===== config.mk =====
export PLATFORM = ihp-sg13g2
export DESIGN_NAME = cdb_issue_scheduler
export DESIGN_NICKNAME = d
export VERILOG_FILES = /design/src/rtl/cdb_issue_scheduler.sv
export SDC_FILE = /design/constraint.sdc
export NUM_CORES = 1
export LEC_CHECK = 0
export ABC_AREA = 1
export ABC_CLOCK_PERIOD_IN_PS = 800
export BUFFER_PORTS_ARGS = -buffer_cell sg13g2_buf_2
export CAP_MARGIN = 10
export CORE_AREA = 20 20 83 86
export DETAILED_ROUTE_END_ITERATION = 12
export DIE_AREA = 0 0 103 106
export HOLD_SLACK_MARGIN = 0.08
export PLACE_DENSITY = 0.48
export SYNTH_ARGS = -nofsm -noshare
export SYNTH_HDL_FRONTEND = slang
export SYNTH_SLANG_ARGS = --single-unit

===== constraint.sdc =====
create_clock -name clk -period 0.8 [get_ports clk]
set_input_delay 0.04 -clock clk [delete_from_list [all_inputs] [get_ports clk]]
set_output_delay 0.04 -clock clk [all_outputs]
set_load 0.02 [all_outputs]

===== src/rtl/cdb_issue_scheduler.sv =====
`default_nettype none
// ============================================================================
// Module      : cdb_issue_scheduler
// Description : Issue-stage scheduler for the Tomasulo back end. Each cycle it
//               grants dispatch to the ready int/mem/mult/div issue queues so
//               that no two results reach the Common Data Bus in the same
//               cycle. A per-slot ownership shift register records which unit
//               owns each future CDB cycle. A down-counter keeps a second div
//               out of the non-pipelined divider while it is busy.
//
// Ports       : clk, rst                   clock, synchronous active-high reset
//               ready_int/mem/mult/div     issue queue holds a ready instruction
//               issue_int/mem/mult/div     dispatch grants (combinational)
//               cdb_sel[2:0]               registered CDB owner
//                                          (0 empty, 1 int, 2 mem, 3 mult, 4 div)
//               cdb_valid                  cdb_sel != 0
//               div_busy                   divider occupied
// Revision    : 1.0 - initial release
// ============================================================================
module cdb_issue_scheduler #(
    parameter int LAT_INT  = 1,
    parameter int LAT_MEM  = 1,
    parameter int LAT_MULT = 4,
    parameter int LAT_DIV  = 7,
    parameter int DEPTH    = LAT_DIV
) (
    input  logic       clk,
    input  logic       rst,
    input  logic       ready_int,
    input  logic       ready_mem,
    input  logic       ready_mult,
    input  logic       ready_div,
    output logic       issue_int,
    output logic       issue_mem,
    output logic       issue_mult,
    output logic       issue_div,
    output logic [2:0] cdb_sel,
    output logic       cdb_valid,
    output logic       div_busy
);

    localparam int       c_cnt_w        = $clog2(LAT_DIV + 1);
    localparam logic [2:0] c_code_int   = 3'd1;
    localparam logic [2:0] c_code_mem   = 3'd2;
    localparam logic [2:0] c_code_mult  = 3'd3;
    localparam logic [2:0] c_code_div   = 3'd4;

    // Compile-time latency collisions between unit pairs.
    localparam bit c_div_eq_mult = (LAT_DIV == LAT_MULT);
    localparam bit c_int_eq_div  = (LAT_INT == LAT_DIV);
    localparam bit c_int_eq_mult = (LAT_INT == LAT_MULT);
    localparam bit c_mem_eq_div  = (LAT_MEM == LAT_DIV);
    localparam bit c_mem_eq_mult = (LAT_MEM == LAT_MULT);
    localparam bit c_int_eq_mem  = (LAT_INT == LAT_MEM);

    logic [2:0]         r_own [DEPTH];
    logic               r_rr_ptr;
    logic [c_cnt_w-1:0] r_div_cnt;

    logic [DEPTH:0]     w_free;
    logic               w_g_div;
    logic               w_g_mult;
    logic               w_q_int;
    logic               w_q_mem;
    logic               w_coll;
    logic               w_g_int;
    logic               w_g_mem;

    // w_free[L]: the slot reached L cycles from now is unreserved. own[L]
    // becomes own[L-1] after this edge; slot DEPTH is always empty since
    // zeros are shifted in at the top.
    always_comb begin
        w_free = '0;
        for (int k = 0; k < DEPTH; k++) begin
            w_free[k] = (r_own[k] == 3'd0);
        end
        w_free[DEPTH] = 1'b1;
    end

    // Fixed grant order div -> mult -> int/mem, so each stage only looks at
    // grants already decided and no combinational loop forms.
    always_comb begin
        w_g_div  = !rst & ready_div & !div_busy & w_free[LAT_DIV];
        w_g_mult = !rst & ready_mult & w_free[LAT_MULT]
                 & !(w_g_div & c_div_eq_mult);
        w_q_int  = !rst & ready_int & w_free[LAT_INT]
                 & !(w_g_div & c_int_eq_div) & !(w_g_mult & c_int_eq_mult);
        w_q_mem  = !rst & ready_mem & w_free[LAT_MEM]
                 & !(w_g_div & c_mem_eq_div) & !(w_g_mult & c_mem_eq_mult);
        // Only when int and mem share a latency does the round robin decide.
        w_coll   = w_q_int & w_q_mem & c_int_eq_mem;
        w_g_int  = w_q_int & !(w_coll & r_rr_ptr);
        w_g_mem  = w_q_mem & !(w_coll & !r_rr_ptr);
    end

    always_ff @(posedge clk) begin
        if (rst) begin
            for (int i = 0; i < DEPTH; i++) begin
                r_own[i] <= 3'd0;
            end
            r_rr_ptr  <= 1'b0;
            r_div_cnt <= '0;
        end else begin
            for (int i = 0; i < DEPTH - 1; i++) begin
                r_own[i] <= r_own[i + 1];
            end
            r_own[DEPTH-1] <= 3'd0;

            // Reservations are written after the shift so they take priority.
            if (w_g_div)  r_own[LAT_DIV-1]  <= c_code_div;
            if (w_g_mult) r_own[LAT_MULT-1] <= c_code_mult;
            if (w_g_int)  r_own[LAT_INT-1]  <= c_code_int;
            if (w_g_mem)  r_own[LAT_MEM-1]  <= c_code_mem;

            // Loser of a collision gets priority next time.
            if (w_coll) r_rr_ptr <= !r_rr_ptr;

            if (w_g_div) begin
                r_div_cnt <= c_cnt_w'(LAT_DIV - 1);
            end else if (r_div_cnt != '0) begin
                r_div_cnt <= r_div_cnt - c_cnt_w'(1);
            end
        end
    end

    assign issue_int  = w_g_int;
    assign issue_mem  = w_g_mem;
    assign issue_mult = w_g_mult;
    assign issue_div  = w_g_div;
    assign cdb_sel    = r_own[0];
    assign cdb_valid  = |r_own[0];
    assign div_busy   = (r_div_cnt != '0);

endmodule
`default_nettype wire


==> out/qor.csv, run 1 <==
metric,value,unit
fillers,245,
cts.reportedPaths.clkPinSlew,50,ps
hold_start,ready_int,
multi_input_area,367,sq um
crit_arrival,900,ps
drtIter0Drc,12,
slew_headroom,94.5,%
rr_worst_depth,6,
ant_nets,0,
die_x,103,um
n_antenna_cell,0,
synth.area.top_cells,"dfrbpq_1 (65%), nor2b_1 (5.3%), nor2_1 (4.2%)",
hold_path_class,input port to flip-flop,
cts_buffer_depth,2,
core_area,3770,sq um
area_delta_synth_final,37.9,%
numCtsBuffers,5,
fin_ws,-31.9,ps
dieArea,10900,sq um
min_period,832,ps
antenna_found_initial,0,
crit_required,860,ps
syn_inst,64,
dpl-instance-area,1420,sq um
synth_seq_area_share,65.3,%
overflow,0,
yosysWarnings,2,
post_drt_wl_per_cell,17.6,um
min_to,r_own[0][0],
synth-seq-cells,16,
gp_congestion,0.489,
r2r_slack,-30,ps
numClockSinks,16,
final_nets,121,
ir_drop,4.80,mV
worstSkewPairLatency,180,ps
power_density,1040,nW/um^2
start_util,31.8,%
wl,1990,um
violations,setup timing,
num_io_pins,15,
taps,0,
setup_viol,2,
timing.rr.start,r_div_cnt[0],
reg2reg_to,r_div_cnt[2],
setup_tns,-49.9,ps
post-dp-hpwl,1340,um
drive_above_1_share,31.0,%
path_max_fanout,3,
drc,0,
grt_max_degree,7,
syn_area_per_cell,18.8,sq um
fmax,1.20,GHz
htreeDepth,2,
grt_pass1_vias,498,
drv_fanout,0,
fin_crit_sh,104,%
viasPerCell,4.35,
end_kind,flip-flop,
min_path_cells,5,
synth.largest_area_cell,dfrbpq_1,
pre_cts_ws,161,ps
startpoint_type,flip-flop,
floorplan.rows,16,
cellLeakagePower,139,nW
vias,492,
tightest_slew,139,ps
final-seq-area,791,sq um
synthesis.area,1200,sq um
ys_types,18,
cts_root_buf,buf_2,
rsz0062_at_grt,true,
report.final.hold_viol_count,0,
groute.usage.overall,2.71,%
path_class,flip-flop to flip-flop,
grt_pass1_wl,2920,um
slew_viol_final,0,
final_area,1660,sq um
fin_skew,4.91,ps
cap_viol_max_count,0,
cts_tree,done,
synthDominantCellAreaShare,65.3,%
dieHeight,106,um
io_buffer_count,14,
firstDrtPassIters,3,
outcome,finished with violations,
[how the worst max path moves through the flow]
| stage | from | to | slack, ps | cells after the start |
|---|---|---|---|---|
| floorplan | r_div_cnt[0] | issue_div | 210 | 3 |
| global placement | r_div_cnt[0] | issue_div | 190 | 4 |
| detailed placement | r_div_cnt[0] | issue_div | 160 | 4 |
| CTS | r_div_cnt[1] | issue_div | -10 | 4 |
| global route | r_div_cnt[0] | r_div_cnt[2] | -100 | 6 |
| finish | r_div_cnt[0] | r_div_cnt[2] | -30 | 6 |
[cells in the mapped netlist]
| library cell | instances |
|---|---|
| nand3_1 | 2 |
| nand2b_1 | 1 |
| o21ai_1 | 3 |
| buf_1 | 4 |
| nor3_2 | 1 |
| nor3_1 | 1 |
| or3_1 | 1 |
| tiehi | 1 |
| nor2b_2 | 1 |
| dfrbpq_1 | 16 |
| and3_1 | 2 |
| inv_1 | 5 |
| nand2_2 | 2 |
| nor2_1 | 7 |
| a21oi_1 | 2 |
| nor2_2 | 3 |
| nand2_1 | 5 |
| nor2b_1 | 7 |
[critical path, stage by stage (launching register included)]
cell      delay, ps
dfrbpq_2        200
nor3_2          140
nand2_2         100
buf_1            80
buf_1            60
buf_1            70
a21oi_2          60
[registers in the layout, indices dropped and copies added (netlist names)]
name and count:
r_div_cnt 3, r_rr_ptr 1, r_own 12
[timing repair]
item | in CTS | in global routing
setup buffers | 2 | 12
endpoints found under the setup margin | 2 | 4
gates resized for setup | 3 | 7
hold buffers | 3 | 0
pin swaps | 2 | 4
endpoints found under the hold margin | 7 | 0
[cell families after synthesis]
kind of cell,synth area share [%]
AND/OR/NAND/NOR,25.7
flip-flops,65.3
other,0.604
AO/OA/AOI/OAI,3.78
buffers and inverters,4.68
[layout by cell type, fill, tap and decap left out, drive strengths merged]
cell         Yosys  routed
buf              4      35
tiehi            1      16
dfrbpq          16      16
nor2            10      10
nor2b            8       8
nand2            7       7
inv              5       5
o21ai            3       3
dlygate4sd3      0       3
and3             2       2
nand3            2       2
nor3             2       2
a21oi            2       2
nand2b           1       1
or3              1       1
[where the power goes]
| group | switching [mW] | internal (mW) |
|---|---|---|
| combinational | 0.126 | 0.133 |
| clock | 0.174 | 0.124 |
| sequential | 0.0200 | 1.15 |
[through the flow]
step	total power [mW]	hold slack (ps)	cells	util, %
floorplan	1.28	92.7	79	-
global placement	1.33	209	91	37.7
detailed placement	1.34	212	91	37.7
CTS	1.66	106	101	40.7
global route	1.80	124	113	43.9
finish	1.72	125	113	43.9
[per-layer routing]
metal   wire length [um]  track usage [%]  up-vias
Metal1                 -                -      295
Metal2              1240             7.59      197
Metal3               749             3.82        0
Metal4                 0                0        0
Metal5                 0                0        -
[layout make-up]
| cell class | instances | share of cell area (%) |
|---|---|---|
| multi-input cells | 38 | 22.1 |
| repair buffers | 33 | 18.6 |
| clock buffers | 5 | 2.74 |
| inverters | 5 | 1.75 |
| flip-flops and latches | 16 | 47.8 |
| tie cells | 16 | 7.01 |
No activity file was read; power rests on OpenSTA's default activity.
==> run 2, diff against run 1 <==
--- a/config.mk
+++ b/config.mk
@@ -6,7 +6,7 @@
 export NUM_CORES = 1
 export LEC_CHECK = 0
 export ABC_AREA = 1
-export ABC_CLOCK_PERIOD_IN_PS = 800
+export ABC_CLOCK_PERIOD_IN_PS = 1050
 export BUFFER_PORTS_ARGS = -buffer_cell sg13g2_buf_2
 export CAP_MARGIN = 10
 export CORE_AREA = 20 20 83 86
==> constraint.sdc (replaced) <==
create_clock -name clk -period 1.05 [get_ports clk]
set_input_delay 0.0525 -clock clk [delete_from_list [all_inputs] [get_ports clk]]
set_output_delay 0.0525 -clock clk [all_outputs]
set_load 0.02 [all_outputs]
==> run 2 against run 1 <==
Compared with the run above: the flow now finishes without violations; worst setup slack improved by 110 ps; sequential power fell by 24%; combinational power decreased by 51%; critical path depth unchanged; core utilization shrank 3.3 points; die area is the same; sequential share of layout area is 3.4 points higher; sequential cell count did not move; hold slack got worse by 6.8 ps; total power is 29% lower; cell count fell by 12%; critical path type is now input port to output pin; largest power group unchanged.
==> out/qor.csv, run 2 (synthesis gave the netlist of run 1 again) <==
metric,value,unit
outcome,finished clean,
slew_headroom,94.9,%
post-route-util,40.6,%
wl,1700,um
dieArea,10900,sq um
largest_register_ffs,12,
hold_start,ready_int,
path_depth,6,
path_max_fanout,6,
firstDrtPassIters,3,
numCtsBuffers,5,
cellLeakagePower,143,nW
taps,0,
grt_max_degree,7,
viasPerCell,4.53,
overflow,0,
grt_pass1_vias,524,
post-dp-hpwl,1300,um
vias,453,
rsz0062_at_grt,false,
cts_buffer_depth,2,
drive_above_1_share,26.0,%
final_nets,108,
fin_skew,7.05,ps
crit_arrival,920,ps
htreeDepth,2,
die_x,103,um
fmax,1.03,GHz
path_class,input port to output pin,
ir_drop,5.87,mV
setup_tns,0,ps
final_common_cell,buf_2,
hold_path_class,input port to flip-flop,
setup_viol,0,
min_path_cells,4,
timing.rr.start,r_div_cnt[0],
start_util,31.8,%
end_kind,output pin,
worst-path-buf-inv,3,
cts.reportedPaths.clkPinSlew,40,ps
crit_slowest_cell,dlygate4sd3_1,
slew_viol_final,0,
startpoint_type,input port,
worstSkewPairLatency,180,ps
ant_nets,0,
drc,0,
fin_crit_sh,92.5,%
total_power,1.23,mW
startpoint,rst,
floorplan.rows,16,
mostFrequentLayoutCells,"buf_2 (19), dfrbpq_1 (16), tiehi (16), nor2_1 (7), nor2b_1 (7)",
num_io_pins,15,
post_drt_wl_per_cell,17.0,um
core_area,3770,sq um
numClockSinks,16,
cts_tree,done,
min_period,971,ps
report.final.hold_viol_count,0,
rr_worst_depth,3,
power_density,804,nW/um^2
largest_register,r_own,
path_cells,"dlygate4sd3_1, buf_2, nor2_2, nand3_1, nor2_1, buf_2",
crit_top_cell,buf_2,
groute.usage.overall,2.64,%
cts_root_buf,buf_2,
n_antenna_cell,0,
antenna_found_initial,0,
dpl-instance-area,1420,sq um
crit_required,1000,ps
drv_fanout,0,
area_delta_synth_final,27.6,%
drtIter0Drc,25,
dieHeight,106,um
tightest_slew,127,ps
largestRegisters,"r_own: 12 flops, r_div_cnt: 3 flops, r_rr_ptr: 1 flops",
cap_viol_max_count,0,
crit_family,buffers and inverters,
io_buffer_count,14,
grt_pass1_wl,2890,um
final_area,1530,sq um
slowest_delay,360,ps
gp_congestion,0.488,
run 2: changes by cell type in the layout (fill, tap and decap cells not counted), sizes merged:
cell,previous run,this run
dlygate4sd3,3,4
buf,35,21
run 2: final timing paths:
kind | slack, ps | endpoint
setup / recovery | 80 | issue_mem
hold / removal | 120 | r_own[0][1]
setup reg to reg | 410 | r_div_cnt[2]
hold reg to reg | 250 | r_own[0][5]
run 2: where the power goes:
part | total [mW] | switching [mW] | internal (mW)
sequential | 0.888 | 0.0174 | 0.870
combinational | 0.126 | 0.0688 | 0.0574
clock | 0.219 | 0.125 | 0.0940
total | 1.23 | 0.211 | 1.02
run 2: final cells by class:
type	instances	area [sq um]
tie	16	116
clock buffer	5	45.4
timing repair buffer	20	207
sequential	16	784
inverter	5	27.2
multi-input combinational	38	354
fill	254	2240
run 2: metrics by stage:
step,hold WS (ps),std cells,worst slack [ps]
after floorplan,105,79,449
after global placement,214,91,387
after detailed placement,221,91,378
after CTS,111,100,60.4
after global routing,105,100,3.59
final,118,100,79.0
run 2: metal layers:
layer,global-route usage [%],routed length [um],up-vias
Metal5,0,0,-
Metal2,7.03,993,187
Metal1,-,-,266
Metal4,0,0,0
Metal3,3.98,704,0
run 2: worst reg2reg max path, stage delays in order, from the launching register on:
cell      delay (ps)
dfrbpq_1         220
nor3_2           150
nand2_2           80
a21oi_1           70
run 2: timing repair:
item,in CTS,in global routing
hold buffers,4,0
setup buffers,0,0
resized for setup,0,0
endpoints found under the hold margin,7,0
==> run 3, diff against run 2 <==
--- a/config.mk
+++ b/config.mk
@@ -6,7 +6,7 @@
 export NUM_CORES = 1
 export LEC_CHECK = 0
 export ABC_AREA = 1
-export ABC_CLOCK_PERIOD_IN_PS = 1050
+export ABC_CLOCK_PERIOD_IN_PS = 1030
 export BUFFER_PORTS_ARGS = -buffer_cell sg13g2_buf_2
 export CAP_MARGIN = 10
 export CORE_AREA = 20 20 83 86
==> constraint.sdc (replaced) <==
create_clock -name clk -period 1.03 [get_ports clk]
set_input_delay 0.0515 -clock clk [delete_from_list [all_inputs] [get_ports clk]]
set_output_delay 0.0515 -clock clk [all_outputs]
set_load 0.02 [all_outputs]
==> run 3 against run 2 <==
Compared with the run above: clock power is 2% higher; routed wire length is the same; count of clock-buffer cells in the layout stayed put; highest routed layer is now Metal4.
==> out/qor.csv, run 3 (synthesis gave the netlist of run 1 again) <==
metric,value,unit
ant_nets,0,
io_buffer_count,14,
numClockSinks,16,
startpoint_type,input port,
antenna_found_initial,0,
cellInternalPower,1.04,mW
cap_viol_max_count,0,
viasPerCell,4.61,
crit_required,980,ps
gp_congestion,0.488,
final_common_cell,buf_2,
power_density,817,nW/um^2
path_cells,"dlygate4sd3_1, buf_2, nor2_2, nand3_1, nor2_1, buf_2",
die_x,103,um
fillers,252,
slew_viol_final,0,
setup_tns,0,ps
crit_slowest_cell,dlygate4sd3_1,
dieHeight,106,um
p_clk_share,17.8,%
htreeDepth,2,
post-route-util,40.8,%
core_area,3770,sq um
slew_headroom,95.0,%
largest_register_ffs,12,
vias,466,
dr_wl_metal3,706,um
overflow,0,
power.switching,0.216,mW
cts_tree,done,
worstSkewPairLatency,180,ps
hold_path_class,input port to flip-flop,
path_max_fanout,6,
setup_viol,0,
outcome,finished clean,
n_antenna_cell,0,
cellLeakagePower,143,nW
fin_skew,7.12,ps
drive_above_1_share,25.7,%
wl,1700,um
grt_pass1_wl,2920,um
fmax,1.05,GHz
postCtsResizedCells,0,
min_period,956,ps
slowest_delay,360,ps
grt_max_degree,7,
end_kind,output pin,
report.final.hold_viol_count,0,
path_class,input port to output pin,
cts_root_buf,buf_2,
rsz0062_at_grt,false,
taps,0,
area_delta_synth_final,28.2,%
groute.usage.overall,2.64,%
numCtsBuffers,5,
firstDrtPassIters,2,
drtIter0Drc,21,
dieArea,10900,sq um
num_io_pins,15,
tightest_slew,126,ps
post_drt_wl_per_cell,16.8,um
final_nets,109,
cts_buffer_depth,2,
cts.reportedPaths.clkPinSlew,40,ps
combPwrFrac,10.3,%
floorplan.rows,16,
ir_drop,5.99,mV
mostFrequentLayoutCells,"buf_2 (19), dfrbpq_1 (16), tiehi (16), nor2_1 (7), nor2b_1 (7)",
drv_fanout,0,
pwr-share-seq,71.9,%
dr_wl_metal4,2,um
crit_arrival,900,ps
crit_top_cell,buf_2,
wl_metal2,989,um
start_util,31.8,%
drc,0,
post-dp-hpwl,1300,um
swShare,17.2,%
largestRegisters,"r_own: 12 flops, r_div_cnt: 3 flops, r_rr_ptr: 1 flops",
fin_crit_sh,92.8,%
worst-path-buf-inv,3,
grt_pass1_vias,518,
largest_register,r_own,
crit_family,buffers and inverters,
[run 3: changes by cell type in the layout (fill, tap and decap cells not counted)]
cell | previous run | this run
buf_1 | 2 | 3
[run 3: area by class of cell]
class	count	area [sq um]	area share, %
clock buffers	5	45.4	2.94
inverters	5	27.2	1.77
multi-input cells	38	354	23.0
flip-flops and latches	16	784	50.9
tie cells	16	116	7.54
repair buffers	21	214	13.9
[run 3: worst paths after layout]
| kind | start | endpoint | slack (ps) | depth (start not counted) |
|---|---|---|---|---|
| min | ready_int | r_own[0][0] | 140 | 5 |
| max | rst | issue_mem | 70 | 6 |
| max reg2reg | r_div_cnt[0] | r_div_cnt[2] | 390 | 3 |
| min reg2reg | r_own[0][8] | r_own[0][5] | 260 | 1 |
[run 3: timing repair]
| item | in CTS | in global routing |
|---|---|---|
| hold buffers | 4 | 0 |
| setup buffers | 0 | 1 |
| setup endpoints to repair | 0 | 1 |
| hold endpoints to repair | 7 | 0 |
[run 3: worst min-delay path: stages]
cell,delay (ps)
buf_2,60
inv_1,40
nor2_2,40
nand2_2,40
o21ai_1,50
[run 3: layer usage]
layer   up-vias  track usage, %  share of wire (%)
Metal4        0               0               0.12
Metal2      196            7.13                 58
Metal5        -               0                  0
Metal3        2            3.92                 42
Metal1      268               -                  -
[run 3: metrics by stage]
| step | hold WS (ps) | power [mW] | instances | cell area (sq um) | setup WS [ps] |
|---|---|---|---|---|---|
| 6_report | 142 | 1.26 | 101 | 1540 | 73.8 |
| 3_5_place_dp | 219 | 1.04 | 91 | 1420 | 362 |
| 5_1_grt | 138 | 1.31 | 101 | 1540 | 9.29 |
| 4_1_cts | 110 | 1.27 | 100 | 1530 | 38.8 |
| 2_1_floorplan | 104 | 0.993 | 79 | 1310 | 430 |
| 3_3_place_gp | 213 | 1.04 | 91 | 1420 | 368 |
[run 3: power groups by stage]
stage | clock [mW] | combinational (mW) | sequential [mW]
3_3_place_gp | 0 | 0.121 | 0.917
3_5_place_dp | 0 | 0.122 | 0.916
2_1_floorplan | 0 | 0.0811 | 0.912
4_1_cts | 0.236 | 0.131 | 0.904
6_report | 0.224 | 0.129 | 0.905
5_1_grt | 0.264 | 0.146 | 0.905
